## src/rtl/press_merge_2to1.sv

```systemverilog
// ---------------------------------------------------------------------------
// press_merge_2to1
//
// Merges two press-event level inputs (in0 = channel A, in1 = channel B) into
// a single event stream tagged with its source channel. Every 0->1 edge on an
// input is one event. Events are counted per channel so none are lost while
// the consumer is busy, arbitrated round-robin when both channels have
// pending events, and offered over a valid/ready handshake.
//
// Parameters
//   CNT_W      width of each per-channel pending counter (saturates at
//              2**CNT_W-1, never wraps, never goes below 0). Minimum 2.
//
// Ports
//   clk        in   system clock, rising edge
//   rst        in   synchronous reset, active-high
//   in0        in   channel A press level
//   in1        in   channel B press level
//   out_ready  in   consumer accepts the offered event
//   clr_ovf    in   single-cycle pulse clearing ovf0/ovf1
//   out_valid  out  event offered
//   out_src    out  source of offered event: 0=in0, 1=in1
//   ovf0       out  sticky: an in0 event was dropped (counter saturated)
//   ovf1       out  sticky: an in1 event was dropped
//
// Build option
//   MERGE_IN_SYNC_EN  when defined, in0/in1 pass through a 2-flop
//                     synchronizer before edge detection (adds 2 cycles of
//                     latency). When undefined, in0/in1 must already be
//                     synchronous to clk.
// ---------------------------------------------------------------------------
module press_merge_2to1 #(
    parameter int CNT_W = 4
) (
    input  logic clk,
    input  logic rst,
    input  logic in0,
    input  logic in1,
    input  logic out_ready,
    input  logic clr_ovf,
    output logic out_valid,
    output logic out_src,
    output logic ovf0,
    output logic ovf1
);

    typedef enum logic [0:0] {
        ST_IDLE  = 1'b0,
        ST_OFFER = 1'b1
    } state_t;

    localparam logic [CNT_W-1:0] CNT_MAX  = {CNT_W{1'b1}};
    localparam logic [CNT_W-1:0] CNT_ZERO = {CNT_W{1'b0}};
    localparam logic [CNT_W-1:0] CNT_ONE  = CNT_W'(1);

    // Counter update: returns {overflow_event, next_count}.
    // A simultaneous rise and decrement is a net hold and never overflows.
    function automatic logic [CNT_W:0] cnt_next(
        input logic [CNT_W-1:0] cnt,
        input logic             rise,
        input logic             dec
    );
        logic [CNT_W:0] res;
        case ({rise, dec})
            2'b10: begin
                if (cnt == CNT_MAX) begin
                    res = {1'b1, cnt};
                end else begin
                    res = {1'b0, cnt + CNT_ONE};
                end
            end
            2'b01: begin
                if (cnt != CNT_ZERO) begin
                    res = {1'b0, cnt - CNT_ONE};
                end else begin
                    res = {1'b0, cnt};
                end
            end
            default: res = {1'b0, cnt};
        endcase
        return res;
    endfunction

    logic             in0_s;
    logic             in1_s;
    logic             in0_q;
    logic             in1_q;
    logic             rise0_s;
    logic             rise1_s;
    logic [CNT_W-1:0] cnt0_q;
    logic [CNT_W-1:0] cnt1_q;
    logic [CNT_W-1:0] cnt0_d;
    logic [CNT_W-1:0] cnt1_d;
    logic             ovf0_q;
    logic             ovf1_q;
    logic             ovf0_d;
    logic             ovf1_d;
    logic [CNT_W:0]   upd0_s;
    logic [CNT_W:0]   upd1_s;
    logic             any_s;
    logic             sel_s;
    logic             dec0_s;
    logic             dec1_s;
    state_t           state_q;
    logic             out_valid_q;
    logic             out_src_q;
    logic             last_grant_q;

`ifdef MERGE_IN_SYNC_EN
    logic [1:0] sync0_q;
    logic [1:0] sync1_q;

    // Two-flop synchronizers for asynchronous press inputs.
    always_ff @(posedge clk) begin
        if (rst) begin
            sync0_q <= 2'b00;
            sync1_q <= 2'b00;
        end else begin
            sync0_q <= {sync0_q[0], in0};
            sync1_q <= {sync1_q[0], in1};
        end
    end

    assign in0_s = sync0_q[1];
    assign in1_s = sync1_q[1];
`else
    assign in0_s = in0;
    assign in1_s = in1;
`endif

    assign rise0_s = in0_s & ~in0_q;
    assign rise1_s = in1_s & ~in1_q;

    // Channel selection and decrement strobes for the IDLE->OFFER transition.
    // On a tie the channel that did not win last time is chosen.
    always_comb begin
        any_s  = 1'b0;
        sel_s  = 1'b0;
        dec0_s = 1'b0;
        dec1_s = 1'b0;
        if ((cnt0_q != CNT_ZERO) && (cnt1_q != CNT_ZERO)) begin
            any_s = 1'b1;
            sel_s = ~last_grant_q;
        end else if (cnt0_q != CNT_ZERO) begin
            any_s = 1'b1;
            sel_s = 1'b0;
        end else if (cnt1_q != CNT_ZERO) begin
            any_s = 1'b1;
            sel_s = 1'b1;
        end else begin
            any_s = 1'b0;
            sel_s = 1'b0;
        end
        if ((state_q == ST_IDLE) && any_s) begin
            dec0_s = ~sel_s;
            dec1_s = sel_s;
        end else begin
            dec0_s = 1'b0;
            dec1_s = 1'b0;
        end
    end

    // Next pending counts and sticky overflow flags; a new overflow beats clr_ovf.
    always_comb begin
        upd0_s = cnt_next(cnt0_q, rise0_s, dec0_s);
        upd1_s = cnt_next(cnt1_q, rise1_s, dec1_s);
        cnt0_d = upd0_s[CNT_W-1:0];
        cnt1_d = upd1_s[CNT_W-1:0];
        ovf0_d = (ovf0_q & ~clr_ovf) | upd0_s[CNT_W];
        ovf1_d = (ovf1_q & ~clr_ovf) | upd1_s[CNT_W];
    end

    // Edge-detect history, pending counters and overflow flags.
    always_ff @(posedge clk) begin
        if (rst) begin
            in0_q  <= 1'b0;
            in1_q  <= 1'b0;
            cnt0_q <= CNT_ZERO;
            cnt1_q <= CNT_ZERO;
            ovf0_q <= 1'b0;
            ovf1_q <= 1'b0;
        end else begin
            in0_q  <= in0_s;
            in1_q  <= in1_s;
            cnt0_q <= cnt0_d;
            cnt1_q <= cnt1_d;
            ovf0_q <= ovf0_d;
            ovf1_q <= ovf1_d;
        end
    end

    // Offer FSM with registered handshake outputs. last_grant resets to 1
    // so channel 0 wins the first tie.
    always_ff @(posedge clk) begin
        if (rst) begin
            state_q      <= ST_IDLE;
            out_valid_q  <= 1'b0;
            out_src_q    <= 1'b0;
            last_grant_q <= 1'b1;
        end else begin
            case (state_q)
                ST_IDLE: begin
                    if (any_s) begin
                        out_src_q   <= sel_s;
                        out_valid_q <= 1'b1;
                        state_q     <= ST_OFFER;
                    end else begin
                        out_valid_q <= 1'b0;
                        state_q     <= ST_IDLE;
                    end
                end
                ST_OFFER: begin
                    if (out_ready) begin
                        out_valid_q  <= 1'b0;
                        last_grant_q <= out_src_q;
                        state_q      <= ST_IDLE;
                    end else begin
                        out_valid_q <= 1'b1;
                        state_q     <= ST_OFFER;
                    end
                end
                default: begin
                    out_valid_q <= 1'b0;
                    state_q     <= ST_IDLE;
                end
            endcase
        end
    end

    assign out_valid = out_valid_q;
    assign out_src   = out_src_q;
    assign ovf0      = ovf0_q;
    assign ovf1      = ovf1_q;

endmodule

```

## config.mk

```make
export PLATFORM = ihp-sg13g2
export DESIGN_NAME = press_merge_2to1
export DESIGN_NICKNAME = d
export VERILOG_FILES = /design/src/rtl/press_merge_2to1.sv
export SDC_FILE = /design/constraint.sdc
export NUM_CORES = 1
export LEC_CHECK = 0
export ABC_AREA = 1
export BUFFER_PORTS_ARGS = -buffer_cell sg13g2_buf_2
export CORE_AREA = 22 22 85 88
export DETAILED_ROUTE_END_ITERATION = 6
export DIE_AREA = 0 0 107 110
export PLACE_DENSITY = 0.67
export SYNTH_ARGS = -nofsm -noshare
export SYNTH_HDL_FRONTEND = slang
export SYNTH_SLANG_ARGS = --single-unit
```

## constraint.sdc

```tcl
create_clock -name clk -period 1 [get_ports clk]
set_input_delay 0.1 -clock clk [delete_from_list [all_inputs] [get_ports clk]]
set_output_delay 0.1 -clock clk [all_outputs]
set_load 0.005 [all_outputs]
```

==> metrics.csv, run 1 <==
metric,value,unit
share of cells above drive strength 1,26.2,%
Antenna Nets Post-Route,0,
# rows,17,
Metal2 WL,2.13,mm
routed wire length,3.59,mm
type of the tightest min-delay check,input pin to register,
CP cell instances,nor2_2 -> nand3_1 -> buf_2 -> nor2_2 -> nor2b_2 -> nand3_1 -> buf_4 -> nor2b_2 -> nor2_1 -> nor2_1,
worst setup path end,cnt0_q[1]$_SDFFE_PP0P_,
Die W,107,um
sequential fraction of the synthesis area,41.5,%
Metal3 wire length,1.25,mm
Layout Nets,219,
Worst Tran Pin Value,0.222,ns
CP peak stage delay,0.19,ns
r2r endpoint,cnt0_q[1]$_SDFFE_PP0P_,
drt pass-1 iters,4,
fin worst setup slack,-0.162,ns
Clock Tree Buf Depth,2,
clock sinks,15,
Worst Path Buf+Inv,2,
first-pass GRT wire length,5.82,mm
Via Count,1097,
crit path capture type,register,
Final setup viols,9,
period utilization,116,%
Register-to-Register Path Depth,10,
final hold vios,0,
"Reg clk slew, reported paths",0.06,ns
Worst R2R Start,cnt0_q[1]$_SDFFE_PP0P_,
initial antenna violation count,0,
synthesis-stage register bit count,15,
CTS Root Cell,buf_2,
GP Congestion,0.465,
reg2reg setup slack,-0.16,ns
core area,4040,um2
diode count,0,
GRT Total Usage,4.58,%
I/O Pins,10,
VDD IR max,0.0219,V
largest net degree at the start of global routing,9,
DP Worst Slack,-0.138,ns
Area Growth Syn to Fin,38.0,%
Yosys cell types,19,
PortBufs,9,
Die Span Y,110,um
Crit path max-delay family,simple AND/OR/NAND/NOR gates,
CP required,1.07,ns
failing checks,negative setup slack,
starting density of the core,43.8,%
drt drc,0,
Lkg Pwr,112,nW
drt via density,5.13,
Worst EP arrival,1.23,ns
unrepaired setup endpoints after global routing,true,
Max Cap Viol,0,
warnings from Yosys,1,
Final min period,1.16,ns
clk_skew,0.0112,ns
TritonCTS clock tree,done,
worst setup path start,cnt0_q[1]$_SDFFE_PP0P_,
Detail Placement HPWL,2.56,mm
Levels on crit path,10,
vias in the first global route,1085,
Worst path slowest cell,dfrbpq_2,
tapcells inserted,0,
Crit Path Class,register to register,
top layer reached by signal wires,Metal4,
wire length per cell,16.8,um
CTS Buf Count,5,
Slew Limit Fails,0,
CTS H-tree lvls,2,
CP max FO,5,
clock latency on the worst-skew pair,0.20,ns
Power Total,3.16,mW
Die Area,11800,um2
status,"finished, violations left",
cts hold-fix bufs,0,
Synth Cell Area,1770,um2
relative max-transition margin,91.1,%
power per cell area,1290,nW/um2
FMAX,861,MHz
total gr overflow,0,
syn_area_per_cell,12.8,um2
Post-Synthesis Cells,138,
DRT iter0 DRCs,66,
critical path startpoint category,register,
max-fanout violation count,0,
WL Metal4,216,um
cells in the final DEF (no fill, tap or decap), types with 6 or more instances in the layout:
cell,n
nor2_1,13
nand3_1,18
nor2_2,14
buf_1,40
nand2_2,9
buf_2,18
tiehi,15
dfrbpq_1,12
inv_1,17
xnor2_1,6
nand2_1,18
sequential cells by signal, summed over array words and instances, names as in the netlist:
name and cells:
ovf1 1, last_grant_q 1, ovf0 1, out_valid 1
out_src 1, cnt1_q 4, cnt0_q 4, in1_q 1
in0_q 1
synth_stat cells:
cell / n / area, um2
and2_2: 1 / 10.9
nor3_1: 1 / 9.07
nand2_1: 23 / 167
nor2b_2: 2 / 25.4
nand3_1: 18 / 163
nor2_1: 22 / 160
dfrbpq_1: 15 / 735
nor2b_1: 2 / 18.1
o21ai_1: 4 / 36.3
inv_1: 17 / 92.5
nand2b_1: 2 / 18.1
nand3b_1: 2 / 25.4
nand2_2: 4 / 43.5
nor2_2: 5 / 54.4
inv_2: 3 / 21.8
xnor2_1: 6 / 87.1
nand4_1: 3 / 32.7
a21oi_1: 7 / 63.5
tiehi: 1 / 7.26
worst min-delay path by stage:
stage	startpoint	end	slack (ns)	depth (start not counted)
final	in1	in1_q$_SDFF_PP0_	0.05	3
after global routing	in1	in1_q$_SDFF_PP0_	0.05	3
after CTS	in1	in1_q$_SDFF_PP0_	0.05	3
after detailed placement	in1	in1_q$_SDFF_PP0_	0.26	3
after global placement	in0	in0_q$_SDFF_PP0_	0.26	3
after floorplan	rst	out_src$_SDFFE_PP0P_	0.15	1
final cells by class:
cell class / instances / area, um2
Fill cell: 223 / 1600
Inverter: 20 / 116
Multi-Input combinational cell: 102 / 976
Clock inverter: 1 / 5.44
Tie cell: 15 / 109
Timing Repair Buffer: 54 / 437
Clock buffer: 7 / 59.9
Sequential cell: 15 / 740
per-stage QoR:
| step | cell area [um2] | util [%] | hold WS (ns) | cells | TNS (ns) |
|---|---|---|---|---|---|
| floorplan | 1880 | - | 0.153 | 152 | -0.309 |
| global placement | 2200 | 54.3 | 0.259 | 193 | -0.827 |
| detailed placement | 2200 | 54.3 | 0.262 | 193 | -1.05 |
| CTS | 2370 | 58.6 | 0.0499 | 210 | -0.743 |
| global route | 2440 | 60.5 | 0.0497 | 214 | -2.24 |
| finish | 2440 | 60.5 | 0.0546 | 214 | -1.29 |
worst register-to-register path, stage by stage (launching register included):
cell      delay, ns
dfrbpq_2       0.19
nor2_2         0.06
nand3_1        0.10
buf_2          0.12
nor2_2         0.06
nor2b_2        0.06
nand3_1        0.05
buf_4          0.10
nor2b_2        0.17
nor2_1         0.06
nor2_1         0.06
layer usage:
layer | global-route usage, % | vias to the layer above
Metal5 | 0 | -
Metal4 | 0 | 0
Metal3 | 6.40 | 40
Metal2 | 12.6 | 475
Metal1 | - | 582
report_power, final:
group / internal [mW] / switching [mW]
Clock: 0.124 / 0.152
Sequential: 1.06 / 0.0585
Combinational: 0.804 / 0.966
Total: 1.98 / 1.18
repair_timing:
| item | 4_1_cts | 5_1_grt |
|---|---|---|
| endpoints found under the setup margin | 9 | 12 |
| pin swaps | 5 | 11 |
| setup buffers | 9 | 6 |
| gates resized for setup | 8 | 12 |
cells by family after synthesis:
group	after synthesis	share of synthesized area [%]
flops	15	41.5
compound gates	11	5.64
buf+inv	20	6.45
other cells	1	0.410
simple gates	85	41.1
xor+xnor	6	4.92
Note: power is estimated with default switching activity, not from simulation.
==> run 2, diff against run 1 <==
--- a/config.mk
+++ b/config.mk
@@ -5,7 +5,6 @@
 export SDC_FILE = /design/constraint.sdc
 export NUM_CORES = 1
 export LEC_CHECK = 0
-export ABC_AREA = 1
 export BUFFER_PORTS_ARGS = -buffer_cell sg13g2_buf_2
 export CORE_AREA = 22 22 85 88
 export DETAILED_ROUTE_END_ITERATION = 6
==> run 2 against run 1 <==
Compared with the run above: the flow still finishes with violations (negative setup slack); wire length decreased by 8.4%; first-iteration DRC count rose by 48%; power is 16% lower; via count fell by 15%; clock power hardly changed; non-clock buffer count is 14 lower; critical path depth shrank 4; critical path type unchanged.
==> metrics.csv, run 2 <==
metric,value,unit
Fillers,253,
"most common cell after layout, fill and taps aside",buf_1,
warnings from Yosys,1,
Die Area,11800,um2
vias in the first global route,958,
Final min period,1.26,ns
Register-to-Register Path Depth,6,
Commonest cells post-synth,"15 x dfrbpq_1, 9 x nor2_1, 8 x mux2_1",
GP Congestion,0.475,
CP cell instances,or4_1 -> a221oi_1 -> buf_2 -> buf_8 -> nand2_1 -> a221oi_1,
Via Count,931,
Clock Tree Buf Depth,2,
worst hold stages,2,
Worst Path Buf+Inv,2,
drt via density,5.64,
Post-Synthesis Cells,110,
DP Worst Slack,-0.187,ns
ranking of synthesized cells by area,"dfrbpq_1 42%, mux2_1 8.3%, a221oi_1 4.1%, or4_1 4.1%, nor2_1 3.7%",
Die W,107,um
hold_sp,in0,
initial antenna violation count,0,
CTS Buf Count,5,
Power Total,2.65,mW
Worst path slowest cell,a221oi_1,
top cell type's share of synthesized area,41.8,%
drt drc,0,
TritonCTS clock tree,done,
GR Util Metal2,10.7,%
DRT iter0 DRCs,98,
diode count,0,
first-pass GRT wire length,5.37,mm
sequential fraction of the synthesis area,41.8,%
Metal4 usage,0,%
placed cell count,151,
Hold Path End,in0_q$_SDFF_PP0_,
Layout Nets,170,
failing checks,negative setup slack,
FMAX,796,MHz
max-fanout violation count,0,
global routing's busiest layer,Metal2,
Crit path max-delay family,compound AO/OA/AOI/OAI gates,
Area Growth Syn to Fin,25.5,%
Metal3 wire length,1.39,mm
Slew Limit Fails,0,
reg2reg setup slack,-0.26,ns
final hold vios,0,
fin worst setup slack,-0.256,ns
Metal2 WL,1.81,mm
I/O Pins,10,
drt pass-1 iters,4,
wire length per cell,19.9,um
routed wire length,3.29,mm
clock latency on the worst-skew pair,0.19,ns
WL Metal4,94,um
type of the tightest min-delay check,input pin to register,
unrepaired setup endpoints after global routing,true,
syn_area_per_cell,16.0,um2
status,"finished, violations left",
"Reg clk slew, reported paths",0.06,ns
"commonest non-fill, non-tap cells in the layout","25 x buf_1, 20 x buf_2, 15 x tiehi",
core area,4040,um2
share of cells above drive strength 1,20.6,%
Antenna Nets Post-Route,0,
PortBufs,9,
total gr overflow,0,
CP required,1.03,ns
fin cells,165,
period utilization,126,%
Worst Tran Pin Value,0.215,ns
relative max-transition margin,91.4,%
multi-input logic area,905,um2
clock sinks,15,
Worst R2R Start,cnt0_q[3]$_SDFFE_PP0P_,
Crit Path Class,register to register,
Detail Placement HPWL,2.34,mm
CP peak stage delay,0.23,ns
Metal3 usage,6.37,%
tapcells inserted,0,
biggest regs,"cnt0_q: 4 flops, cnt1_q: 4 flops",
Die Span Y,110,um
clk_skew,0.0147,ns
starting density of the core,43.5,%
largest net degree at the start of global routing,9,
CP max FO,4,
"most used cell, CP",a221oi_1,
GRT Total Usage,4.14,%
crit path capture type,register,
critical path startpoint category,register,
Worst EP arrival,1.29,ns
r2r endpoint,cnt1_q[2]$_SDFFE_PP0P_,
CTS H-tree lvls,2,
Synth area leader,dfrbpq_1,
VDD IR max,0.0115,V
Synth Cell Area,1760,um2
top-count cell post-synth,dfrbpq_1,
Max Cap Viol,0,
Yosys cell types,27,
cts hold-fix bufs,0,
CTS Root Cell,buf_2,
Synth Flop Type,dfrbpq_1,
Setup Total Neg Slack,-1.55,ns
FF/Latch Area,740,um2
# rows,17,
power per cell area,1200,nW/um2
Lkg Pwr,121,nW
synthesis-stage register bit count,15,
Final setup viols,10,
run 2: report_power, final:
group | switching (mW) | internal, mW | total, mW
sequential | 0.0608 | 1.02 | 1.08
clock | 0.153 | 0.124 | 0.277
combinational | 0.592 | 0.702 | 1.29
total | 0.805 | 1.85 | 2.65
run 2: repair_timing:
item	4_1_cts	5_1_grt
gates resized for setup	8	7
endpoints found under the setup margin	10	11
pin swaps	9	4
setup buffers	7	2
run 2: worst reg2reg max path, stage by stage (launching register included):
cell and delay [ns]:
dfrbpq_1 0.19, or4_1 0.22, a221oi_1 0.23, buf_2 0.16, buf_8 0.08, nand2_1 0.06
a221oi_1 0.14
run 2: kinds of logic after synthesis:
logic type             synth area share, %
multiplexers                          8.26
other                                0.413
flip-flops                            41.8
buffers and inverters                 7.54
AO/OA/AOI/OAI                         12.0
AND/OR/NAND/NOR                       30.0
run 2: final cells by class:
type,instances,share of cell area (%)
Multi-Input combinational cell,81,41.1
Sequential cell,15,33.6
Timing Repair Buffer,40,15.9
Tie cell,15,4.94
Clock buffer,7,2.72
Inverter,6,1.56
Clock inverter,1,0.247
run 2: how the worst max path moves through the flow:
stage,start,cells past startpoint,end,slack (ns)
2_1_floorplan,cnt1_q[2]$_SDFFE_PP0P_,6,cnt0_q[1]$_SDFFE_PP0P_,-0.12
3_3_place_gp,cnt1_q[1]$_SDFFE_PP0P_,5,cnt0_q[0]$_SDFFE_PP0P_,-0.13
3_5_place_dp,cnt0_q[3]$_SDFFE_PP0P_,6,cnt1_q[2]$_SDFFE_PP0P_,-0.19
4_1_cts,cnt0_q[0]$_SDFFE_PP0P_,5,cnt1_q[1]$_SDFFE_PP0P_,-0.17
5_1_grt,cnt0_q[3]$_SDFFE_PP0P_,6,cnt1_q[2]$_SDFFE_PP0P_,-0.31
6_report,cnt0_q[3]$_SDFFE_PP0P_,6,cnt1_q[2]$_SDFFE_PP0P_,-0.26
run 2: per-stage QoR:
step	util, %	hold slack, ns	area, um2
2_1_floorplan	-	0.190	1860
3_3_place_gp	50.6	0.269	2040
6_report	54.6	0.0642	2200
5_1_grt	54.6	0.0552	2200
4_1_cts	53.7	0.0609	2170
3_5_place_dp	50.6	0.274	2040
run 2: per-layer routing:
| layer | part of all wire (%) | up-vias |
|---|---|---|
| Metal5 | 0 | - |
| Metal4 | 2.9 | 0 |
| Metal3 | 42 | 26 |
| Metal2 | 55 | 407 |
| Metal1 | - | 498 |
